File: config.mk
export PLATFORM = ihp-sg13g2
export DESIGN_NAME = async_input_conditioner
export DESIGN_NICKNAME = d
export VERILOG_FILES = /design/src/rtl/async_input_conditioner.sv
export SDC_FILE = /design/constraint.sdc
export NUM_CORES = 1
export LEC_CHECK = 0
export BUFFER_PORTS_ARGS = -buffer_cell sg13g2_buf_2
export CELL_PAD_IN_SITES_DETAIL_PLACEMENT = 1
export CELL_PAD_IN_SITES_GLOBAL_PLACEMENT = 1
export CORE_AREA = 20 20 83 86
export CTS_CLUSTER_SIZE = 6
export DETAILED_ROUTE_END_ITERATION = 16
export DIE_AREA = 0 0 103 106
export PLACE_DENSITY = 0.3
export SYNTH_ARGS = -nofsm -noshare
export SYNTH_HDL_FRONTEND = slang
export SYNTH_SLANG_ARGS = --single-unit
File: constraint.sdc
create_clock -name clk -period 1.3 [get_ports clk]
set_input_delay 0.13 -clock clk [delete_from_list [all_inputs] [get_ports clk]]
set_output_delay 0.13 -clock clk [all_outputs]
set_load 0.02 [all_outputs]
File: src/rtl/async_input_conditioner.sv
// Asynchronous input conditioner: per-channel multi-flop synchronizer,
// persistence (debounce) filter, and registered rise/fall edge pulses.
// Every channel is an independent copy. A shared any_change flag reports
// a pulse on any channel in the same cycle as that pulse.
module async_input_conditioner #(
  parameter int WIDTH         = 1,
  parameter int STAGES        = 2,
  parameter int FILTER_CYCLES = 4,
  parameter bit RESET_VAL     = 1'b0
) (
  input  logic             clk,
  input  logic             rst_n,
  input  logic [WIDTH-1:0] async_in,
  output logic [WIDTH-1:0] sync_out,
  output logic [WIDTH-1:0] filt_out,
  output logic [WIDTH-1:0] rise_pulse,
  output logic [WIDTH-1:0] fall_pulse,
  output logic             any_change
);

  // The counter needs at least one bit, even when FILTER_CYCLES is 1.
  localparam int CW = (FILTER_CYCLES > 1) ? $clog2(FILTER_CYCLES) : 1;
  localparam logic [CW-1:0] CNT_MAX = CW'(FILTER_CYCLES - 1);

  logic [WIDTH-1:0] change_d;

  for (genvar g = 0; g < WIDTH; g++) begin : g_ch
    logic [STAGES-1:0] chain_q;
    logic              filt_q;
    logic              filt_d;
    logic [CW-1:0]     cnt_q;
    logic [CW-1:0]     cnt_d;
    logic              rise_q;
    logic              fall_q;

    // Plain shift chain into the clock domain; no logic between stages.
    always_ff @(posedge clk or negedge rst_n) begin
      if (!rst_n) begin
        chain_q <= {STAGES{RESET_VAL}};
      end else begin
        chain_q <= {chain_q[STAGES-2:0], async_in[g]};
      end
    end

    // A new level is accepted only after it has differed from the filtered
    // level for FILTER_CYCLES consecutive edges; any agreement restarts the count.
    always_comb begin
      filt_d = filt_q;
      cnt_d  = '0;
      if (chain_q[STAGES-1] != filt_q) begin
        if (cnt_q == CNT_MAX) begin
          filt_d = chain_q[STAGES-1];
        end else begin
          cnt_d = cnt_q + CW'(1);
        end
      end
    end

    // Filter state and edge pulses; a pulse marks the cycle after acceptance.
    always_ff @(posedge clk or negedge rst_n) begin
      if (!rst_n) begin
        filt_q <= RESET_VAL;
        cnt_q  <= '0;
        rise_q <= 1'b0;
        fall_q <= 1'b0;
      end else begin
        filt_q <= filt_d;
        cnt_q  <= cnt_d;
        rise_q <= filt_d & ~filt_q;
        fall_q <= ~filt_d & filt_q;
      end
    end

    assign change_d[g]   = filt_d ^ filt_q;
    assign sync_out[g]   = chain_q[STAGES-1];
    assign filt_out[g]   = filt_q;
    assign rise_pulse[g] = rise_q;
    assign fall_pulse[g] = fall_q;
  end

  // Registered from the same next-state terms as the pulses so it lines up with them.
  always_ff @(posedge clk or negedge rst_n) begin
    if (!rst_n) begin
      any_change <= 1'b0;
    end else begin
      any_change <= |change_d;
    end
  end

endmodule

==> qor.csv, run 1 <==
stage;metric;value;unit
setup_path;path_depth;1;
placed_design;placed_cells;26;
synthesis;syn_avg_cell_area;26.4;um2
final_layout;finalCoreUtilization;0.157;
placed_design;placed_cell_area;564;um2
pwr;internal_power;490;uW
synthesis;synth_flop_cell;dfrbpq_1;
routing;vias;164;
setup_path;start_kind;flop;
setup_path;critPathTopFamily;flip-flops;
floorplan;design.core.area;3770;um2
final_layout;areaGrowthSynthToFinish;18.1;%
synthesis;synth_common_cells;dfrbpq_1, nor2_1, inv_1, nor3_1, xnor2_1;
min_path;hold_path.startpoint;async_in;
final_layout;multi_input_area;98.0;um2
placed_design;dp_hpwl;691;um
min_path;holdPathStages;1;
setup_path;cp_slowest_cell;dfrbpq_1;
final_layout;stdcell_area;591;um2
routing;drt_iter0_drc;3;
synthesis;netlist_area;501;um2
floorplan;start_util;0.133;
clocking;cts_hold_buf;0;
min_path;holdPathEnd;g_ch[0].chain_q[0]$_DFF_PN0_;
floorplan;die_w;103;um
pwr;p_leak;197;nW
global_route;gr-total-overflow;0;
setup_path;rrSetupSlack;0.71;ns
synthesis;synth.net_count;22;
final_layout;fill_cells;292;
placed_design;place_congestion;0.483;
clocking;cts_root_buf;buf_2;
setup_path;worstPathMaxFanout;5;
routing;routedWlPerCell;28.6;um
clocking;cts_tree;done;
routing;firstDrtPassIters;2;
synthesis;synth.distinct_cells;7;
setup_path;arrival;0.51;ns
timing;maxSlewViolCount;0;
final_layout;antenna_cells;0;
setup_path;r2r_cells;2;
routing;wl;828;um
synthesis;seq_area_frac_synth;0.783;
clocking;postCtsSetupRepairBufs;0;
timing;holdWs;0.0624;ns
setup_path;cp.buffers_inverters;1;
timing;max_freq;1560;MHz
pwr;p_comb_frac;0.151;
routing;antenna_left;0;
timing;rsz0062_at_grt;no;
floorplan;die_h;106;um
placed_design;io_buffers;7;
global_route;grt_pass1_wl;1240;um
clocking;cts_buffers;3;
timing;period_needed;0.641;ns
pwr;p_sw_frac;0.207;
synthesis;synth_area_leaders;dfrbpq_1, xnor2_1, nor2_1, mux2_1, nor3_1;
pwr;seqPwrFrac;0.696;
clocking;clkTransAtPathRegs;0.05;ns
timing;max_slew_margin;0.941;
setup_path;cp_data_required_time;1.17;ns
synthesis;ys_seq_elements;8;
pwr;ir_worst_vdd;1170;uV
setup_path;critical_path_class;flop to output pin;
final_layout;ff_latch_area;392;um2
synthesis;postSynthCellCount;19;
pwr;p_total;618;uW
final_layout;fin_nets;34;
clocking;cts_resized;0;
pwr;power_density;1050;nW/um2
pwr;p_clk_frac;0.152;
synthesis;synth_top_area_share;0.783;
routing;vias_per_cell;5.66;
clocking;clkSinkCount;8;
placed_design;place_ws;0.717;ns
global_route;grt_pass1_vias;164;
synthesis;yosys_warnings;1;
timing;drv_fanout;0;
floorplan;num_io_pins;8;
synthesis;synth_area_leader_cell;dfrbpq_1;
timing;fin_setup_tns;0;ns
clocking;cts_buffer_depth;2;
timing;worst_slew_pin_slew;0.147;ns
clocking;h-tree-depth;1;
job;cap_violations;0;
timing;clock_skew;0.00444;ns
routing;drc_errors;0;
setup_path;r2r_start;g_ch[0].cnt_q[0]$_DFF_PN0_;
clocking;clock_latency;0.15;ns
setup_path;endpoint_kind;output pin;
final_layout;drive_gt1_frac;0.379;
setup_path;slowest_delay;0.23;ns
timing;worst_slack;0.659;ns
run_status;status;finished, final reports clean;
min_path;hold_path_class;input port to flop;
setup_path;path_cells;buf_2;
floorplan;tap_cells;0;
global_route;grtUsageTotal;0.0123;
synthesis;synth.most_common_cell;dfrbpq_1;
global_route;grt_max_degree;9;
floorplan;rows;16;
timing;period_share;0.493;
setup_path;r2r-end;filt_out$_DFF_PN0_;
global_route;antenna_found_initial;0;
timing;setup_viol;0;
timing;hold_viol_final;0;
pwr;p_switching;128;uW
floorplan;die_area;10900;um2
final_layout;fin_cells;29;
## power by group through the flow
stage / sequential (mW) / combinational [mW] / clock (mW)
2_1_floorplan: 0.443 / 0.0459 / 0
3_3_place_gp: 0.431 / 0.0926 / 0
3_5_place_dp: 0.436 / 0.0950 / 0
4_1_cts: 0.431 / 0.0951 / 0.0992
5_1_grt: 0.435 / 0.103 / 0.109
6_report: 0.431 / 0.0935 / 0.0942
## cells by family (layout without fill, tap and decap cells)
family	Yosys count	in the layout	synth area share
buf+inv	2	12	0.0217
mux	1	1	0.0362
flops	8	8	0.783
xor+xnor	2	2	0.0580
simple gates	6	6	0.101
## how the worst max path moves through the flow
| stage | startpoint | end | slack (ns) |
|---|---|---|---|
| after floorplan | filt_out$_DFF_PN0_ | any_change$_DFF_PN0_ | 0.73 |
| after global placement | filt_out$_DFF_PN0_ | g_ch[0].cnt_q[1]$_DFF_PN0_ | 0.75 |
| after detailed placement | filt_out$_DFF_PN0_ | g_ch[0].cnt_q[1]$_DFF_PN0_ | 0.72 |
| after CTS | g_ch[0].chain_q[1]$_DFF_PN0_ | sync_out | 0.64 |
| after global routing | filt_out$_DFF_PN0_ | filt_out | 0.61 |
| final | g_ch[0].chain_q[1]$_DFF_PN0_ | sync_out | 0.66 |
## placed cells by master (no fill, tap or decap)
cell / n
nor3_1: 2
inv_1: 2
dfrbpq_1: 8
buf_2: 10
mux2_1: 1
nor2_1: 3
xnor2_1: 2
nand2_2: 1
## flip-flops by register name (all words and copies together), names as in the netlist
signal        cells
fall_pulse        1
rise_pulse        1
g_ch.chain_q      2
filt_out          1
g_ch.cnt_q        2
any_change        1
## final cells by class
cell class              instances  area share
inverters                       2      0.0184
clock buffers                   3      0.0460
flip-flops and latches          8       0.663
multi-input cells               9       0.166
repair buffers                  7       0.107
## metal layers
layer	global-route usage	share of wire	wire, um
Metal2	0.0290	0.49	405
Metal3	0.0214	0.51	423
Metal4	0	0	0
Metal5	0	0	0
Power figures use the tool's default switching activity.
==> run 2: changes to the inputs <==
==> constraint.sdc (replaced) <==
create_clock -name clk -period 0.8 [get_ports clk]
set_input_delay 0.08 -clock clk [delete_from_list [all_inputs] [get_ports clk]]
set_output_delay 0.08 -clock clk [all_outputs]
set_load 0.02 [all_outputs]
==> qor.csv, run 2 (synthesized netlist as in run 1, its figures left out) <==
stage;metric;value;unit
timing;rsz0062_at_grt;no;
routing;firstDrtPassIters;2;
routing;vias;156;
floorplan;die_h;106;um
clocking;clkSinkCount;8;
final_layout;stdcell_area;608;um2
timing;hold_viol_final;0;
global_route;grtUsageTotal;0.0125;
global_route;grt_max_degree;9;
placed_design;place_congestion;0.487;
setup_path;critPathTopFamily;flip-flops;
job;cap_violations;0;
pwr;p_leak;197;nW
global_route;antenna_found_initial;0;
final_layout;fill_cells;285;
final_layout;areaGrowthSynthToFinish;21.4;%
routing;drc_errors;0;
placed_design;io_buffers;7;
placed_design;place_ws;0.228;ns
routing;vias_per_cell;5.20;
floorplan;die_area;10900;um2
routing;antenna_left;0;
setup_path;cp.buffers_inverters;1;
global_route;grt_pass1_vias;172;
floorplan;design.core.area;3770;um2
timing;drv_fanout;0;
timing;period_needed;0.602;ns
setup_path;cp_data_required_time;0.72;ns
timing;worst_slack;0.198;ns
routing;wl;842;um
placed_design;placed_cell_area;564;um2
clocking;cts_buffers;3;
pwr;p_total;1.00;mW
final_layout;layout_commonest_cell;buf_2;
min_path;hold_path_class;input port to async pin;
routing;drt_iter0_drc;6;
final_layout;final_cell_mix;buf_2, dfrbpq_1, nor2_1;
clocking;clock_latency;0.15;ns
clocking;h-tree-depth;1;
clocking;cts_buffer_depth;2;
setup_path;slowest_delay;0.24;ns
final_layout;finalCoreUtilization;0.161;
final_layout;multi_input_area;98.0;um2
final_layout;drive_gt1_frac;0.367;
floorplan;die_w;103;um
routing;metal2Wirelength;418;um
final_layout;antenna_cells;0;
setup_path;path_cells;buf_2;
timing;max_freq;1660;MHz
routing;dr_wl_metal3;421;um
routing;routedWlPerCell;28.1;um
clocking;clkTransAtPathRegs;0.05;ns
final_layout;reg_top3;g_ch.chain_q: 2 flops, g_ch.cnt_q: 2 flops;
setup_path;endpoint_kind;output pin;
final_layout;ff_latch_area;392;um2
setup_path;start_kind;flop;
routing;wl_metal4;2;um
timing;setup_viol;0;
floorplan;num_io_pins;8;
clocking;cts_root_buf;buf_2;
final_layout;fin_nets;35;
floorplan;start_util;0.133;
global_route;gr-total-overflow;0;
setup_path;cp_slowest_cell;dfrbpq_1;
global_route;grt_pass1_wl;1250;um
timing;fin_setup_tns;0;ns
pwr;power_density;1650;nW/um2
clocking;postCtsSetupRepairBufs;0;
clocking;cts_tree;done;
timing;period_share;0.752;
floorplan;rows;16;
run_status;status;finished, final reports clean;
pwr;ir_worst_vdd;1080;uV
timing;worst_slew_pin_slew;0.129;ns
timing;clock_skew;0.00190;ns
timing;max_slew_margin;0.948;
timing;maxSlewViolCount;0;
setup_path;critical_path_class;flop to output pin;
setup_path;arrival;0.52;ns
floorplan;tap_cells;0;
setup_path;worstPathMaxFanout;5;
run 2: worst paths after layout:
check,startpoint,endpoint,slack (ns),cells past startpoint
max in group asynchronous,rst_n,fall_pulse$_DFF_PN0_,0.59,1
setup reg to reg,g_ch[0].cnt_q[0]$_DFF_PN0_,filt_out$_DFF_PN0_,0.23,2
hold / removal,rst_n,g_ch[0].chain_q[0]$_DFF_PN0_,0.18,1
min in group clk,g_ch[0].chain_q[0]$_DFF_PN0_,g_ch[0].chain_q[1]$_DFF_PN0_,0.20,0
hold reg to reg,g_ch[0].chain_q[0]$_DFF_PN0_,g_ch[0].chain_q[1]$_DFF_PN0_,0.20,0
setup / recovery,filt_out$_DFF_PN0_,filt_out,0.20,1
run 2: per-layer routing:
metal,share of wire,track usage
Metal2,0.50,0.0294
Metal3,0.50,0.0217
Metal4,0.0024,0
Metal5,0,0
run 2: per-stage QoR:
stage / hold slack (ns) / instances
2_1_floorplan: 0.112 / 19
3_3_place_gp: 0.172 / 26
3_5_place_dp: 0.172 / 26
4_1_cts: 0.00454 / 29
5_1_grt: 0.184 / 30
6_report: 0.185 / 30
run 2: final cells by class:
class,count,area share
Multi-Input combinational cell,9,0.161
Timing Repair Buffer,8,0.131
Sequential cell,8,0.645
Clock buffer,3,0.0448
Inverter,2,0.0179
run 2: where the power goes:
| group | switching [mW] | total, mW | internal (mW) |
|---|---|---|---|
| logic | 0.0775 | 0.151 | 0.0737 |
| clock network | 0.0776 | 0.152 | 0.0739 |
| registers | 0.0499 | 0.701 | 0.652 |
run 2: repair_timing:
| action | CTS | global route |
|---|---|---|
| hold buffers | 0 | 1 |
| hold endpoints to repair | 0 | 1 |
| endpoints found under the setup margin | 0 | 0 |
| gates resized for setup | 0 | 0 |
==> run 3: changes to the inputs <==
--- a/config.mk
+++ b/config.mk
@@ -5,6 +5,7 @@
 export SDC_FILE = /design/constraint.sdc
 export NUM_CORES = 1
 export LEC_CHECK = 0
+export ABC_AREA = 1
 export BUFFER_PORTS_ARGS = -buffer_cell sg13g2_buf_2
 export CELL_PAD_IN_SITES_DETAIL_PLACEMENT = 1
 export CELL_PAD_IN_SITES_GLOBAL_PLACEMENT = 1
==> qor.csv, run 3 <==
stage;metric;value;unit
timing;drv_fanout;0;
min_path;hold_path_class;input port to async pin;
setup_path;slowest_delay;0.23;ns
pwr;p_clk_frac;0.157;
final_layout;reg_top3;g_ch.chain_q: 2 flops, g_ch.cnt_q: 2 flops;
final_layout;final_cell_mix;buf_2, dfrbpq_1, nor2_1;
final_layout;drive_gt1_frac;0.323;
routing;vias_per_cell;5.58;
pwr;p_switching;195;uW
synthesis;syn_avg_cell_area;24.8;um2
synthesis;yosys_warnings;1;
timing;fin_setup_tns;0;ns
global_route;grt_pass1_wl;1250;um
placed_design;io_buffers;7;
clocking;cts_tree;done;
clocking;clkTransAtPathRegs;0.05;ns
timing;max_freq;1700;MHz
timing;worst_slack;0.213;ns
final_layout;fin_nets;36;
synthesis;seq_area_frac_synth;0.791;
global_route;gr-total-overflow;0;
synthesis;synth_common_cells;dfrbpq_1, nor2_1, nand2_1, xnor2_1;
timing;clock_skew;0.00296;ns
setup_path;endpoint_kind;output pin;
final_layout;ff_latch_area;392;um2
floorplan;num_io_pins;8;
global_route;use_metal2;0.0257;
synthesis;netlist_area;495;um2
clocking;cts_buffers;3;
clocking;clkSinkCount;8;
floorplan;tap_cells;0;
timing;maxSlewViolCount;0;
pwr;p_leak;198;nW
timing;max_slew_margin;0.946;
floorplan;die_area;10900;um2
clocking;h-tree-depth;1;
final_layout;layout_commonest_cell;buf_2;
synthesis;synth.distinct_cells;7;
setup_path;path_cells;buf_2;
setup_path;start_kind;flop;
floorplan;design.core.area;3770;um2
routing;wl;776;um
pwr;p_sw_frac;0.199;
routing;routedWlPerCell;25.0;um
routing;drc_errors;0;
clocking;cts_buffer_depth;2;
routing;drt_iter0_drc;12;
job;cap_violations;0;
global_route;grt_use_metal4;0;
global_route;grtUsageTotal;0.0126;
routing;vias;173;
clocking;cts_resized;0;
global_route;grt_pass1_vias;200;
final_layout;fin_cells;31;
synthesis;postSynthCellCount;20;
routing;metal2Wirelength;351;um
synthesis;synth.net_count;23;
setup_path;cp.buffers_inverters;1;
setup_path;critPathTopFamily;flip-flops;
timing;hold_viol_final;0;
pwr;internal_power;781;uW
pwr;p_comb_frac;0.136;
pwr;power_density;1620;nW/um2
global_route;metal3_usage;0.0247;
synthesis;synth_area_leader_cell;dfrbpq_1;
floorplan;die_h;106;um
timing;setup_viol;0;
floorplan;die_w;103;um
pwr;seqPwrFrac;0.706;
run_status;status;finished, final reports clean;
global_route;grt-busiest-layer;Metal2;
timing;period_needed;0.587;ns
clocking;postCtsSetupRepairBufs;0;
placed_design;placed_cells;27;
synthesis;synth.most_common_cell;dfrbpq_1;
timing;worst_slew_pin_slew;0.134;ns
final_layout;fill_cells;282;
synthesis;synth_area_leaders;dfrbpq_1, nor2_1, xnor2_1, nand2_1, nand3_1;
placed_design;placed_cell_area;559;um2
timing;period_share;0.734;
synthesis;synth_top_area_share;0.791;
routing;dr_wl_metal3;420;um
floorplan;rows;16;
synthesis;synth_flop_cell;dfrbpq_1;
setup_path;cp_data_required_time;0.72;ns
global_route;antenna_found_initial;0;
final_layout;stdcell_area;602;um2
routing;antenna_left;0;
setup_path;worstPathMaxFanout;5;
synthesis;ys_seq_elements;8;
timing;rsz0062_at_grt;no;
final_layout;areaGrowthSynthToFinish;21.6;%
floorplan;start_util;0.131;
global_route;grt_max_degree;9;
pwr;ir_worst_vdd;4420;uV
final_layout;antenna_cells;0;
final_layout;multi_input_area;98.0;um2
setup_path;cp_slowest_cell;dfrbpq_1;
setup_path;arrival;0.51;ns
placed_design;place_ws;0.242;ns
setup_path;critical_path_class;flop to output pin;
clocking;cts_root_buf;buf_2;
placed_design;place_congestion;0.480;
routing;firstDrtPassIters;3;
clocking;clock_latency;0.15;ns
routing;wl_metal4;3;um
==> run 3: cell types whose count changed after synthesis, sizes merged <==
cell   change
nor3       -1
nand2      +2
mux2       -1
nor2       +1
inv        -1
nand3      +1
==> run 3: cell type report <==
cell class,count,area share
clock buffers,3,0.0452
inverters,1,0.00904
multi-input cells,11,0.163
flip-flops and latches,8,0.651
repair buffers,8,0.133
==> run 3: cell families (layout without fill, tap and decap cells) <==
kind of cell           Yosys count  after routing  synth area share
flip-flops                       8              8             0.791
AND/OR/NAND/NOR                  9              9             0.139
XOR/XNOR                         2              2            0.0586
buffers and inverters            1             12            0.0110
==> run 3: final timing paths <==
kind                                                    from                            to  slack, ns  cells after the start
worst max register to register            filt_out$_DFF_PN0_    g_ch[0].cnt_q[1]$_DFF_PN0_       0.24                      2
min in group clk                g_ch[0].chain_q[0]$_DFF_PN0_  g_ch[0].chain_q[1]$_DFF_PN0_       0.20                      0
worst max-delay path                      filt_out$_DFF_PN0_                      filt_out       0.21                      1
worst min register to register  g_ch[0].chain_q[0]$_DFF_PN0_  g_ch[0].chain_q[1]$_DFF_PN0_       0.20                      0
max in group asynchronous                              rst_n          any_change$_DFF_PN0_       0.59                      1
worst min-delay path                                   rst_n  g_ch[0].chain_q[0]$_DFF_PN0_       0.19                      1
==> run 3: power groups by stage <==
stage                     sequential (mW)  combinational [mW]  clock, mW
after floorplan                     0.711              0.0628          0
after global placement              0.696               0.135          0
after detailed placement            0.698               0.133          0
after CTS                           0.690               0.135      0.160
after global routing                0.696               0.154      0.180
final                               0.689               0.133      0.154
==> run 3: through the flow <==
step	utilization	hold WS, ns	power (mW)
5_1_grt	0.160	0.182	1.03
3_5_place_dp	0.148	0.174	0.831
6_report	0.160	0.186	0.976
4_1_cts	0.155	0.00844	0.986
3_3_place_gp	0.148	0.174	0.832
2_1_floorplan	-	0.112	0.774
==> run 3: routing by layer <==
metal   up-vias  part of all wire
Metal5        -                 0
Metal4        0            0.0039
Metal3        2              0.54
Metal2       79              0.45
Metal1       92                 -
==> run 3: worst register-to-register path: stages, from the launching register on <==
cell,delay (ns)
dfrbpq_1,0.23
xnor2_1,0.15
nor2_1,0.06
==> run 3: timing repair <==
action	in CTS	in global routing
hold endpoints to repair	0	1
endpoints found under the setup margin	0	0
hold buffers	0	1
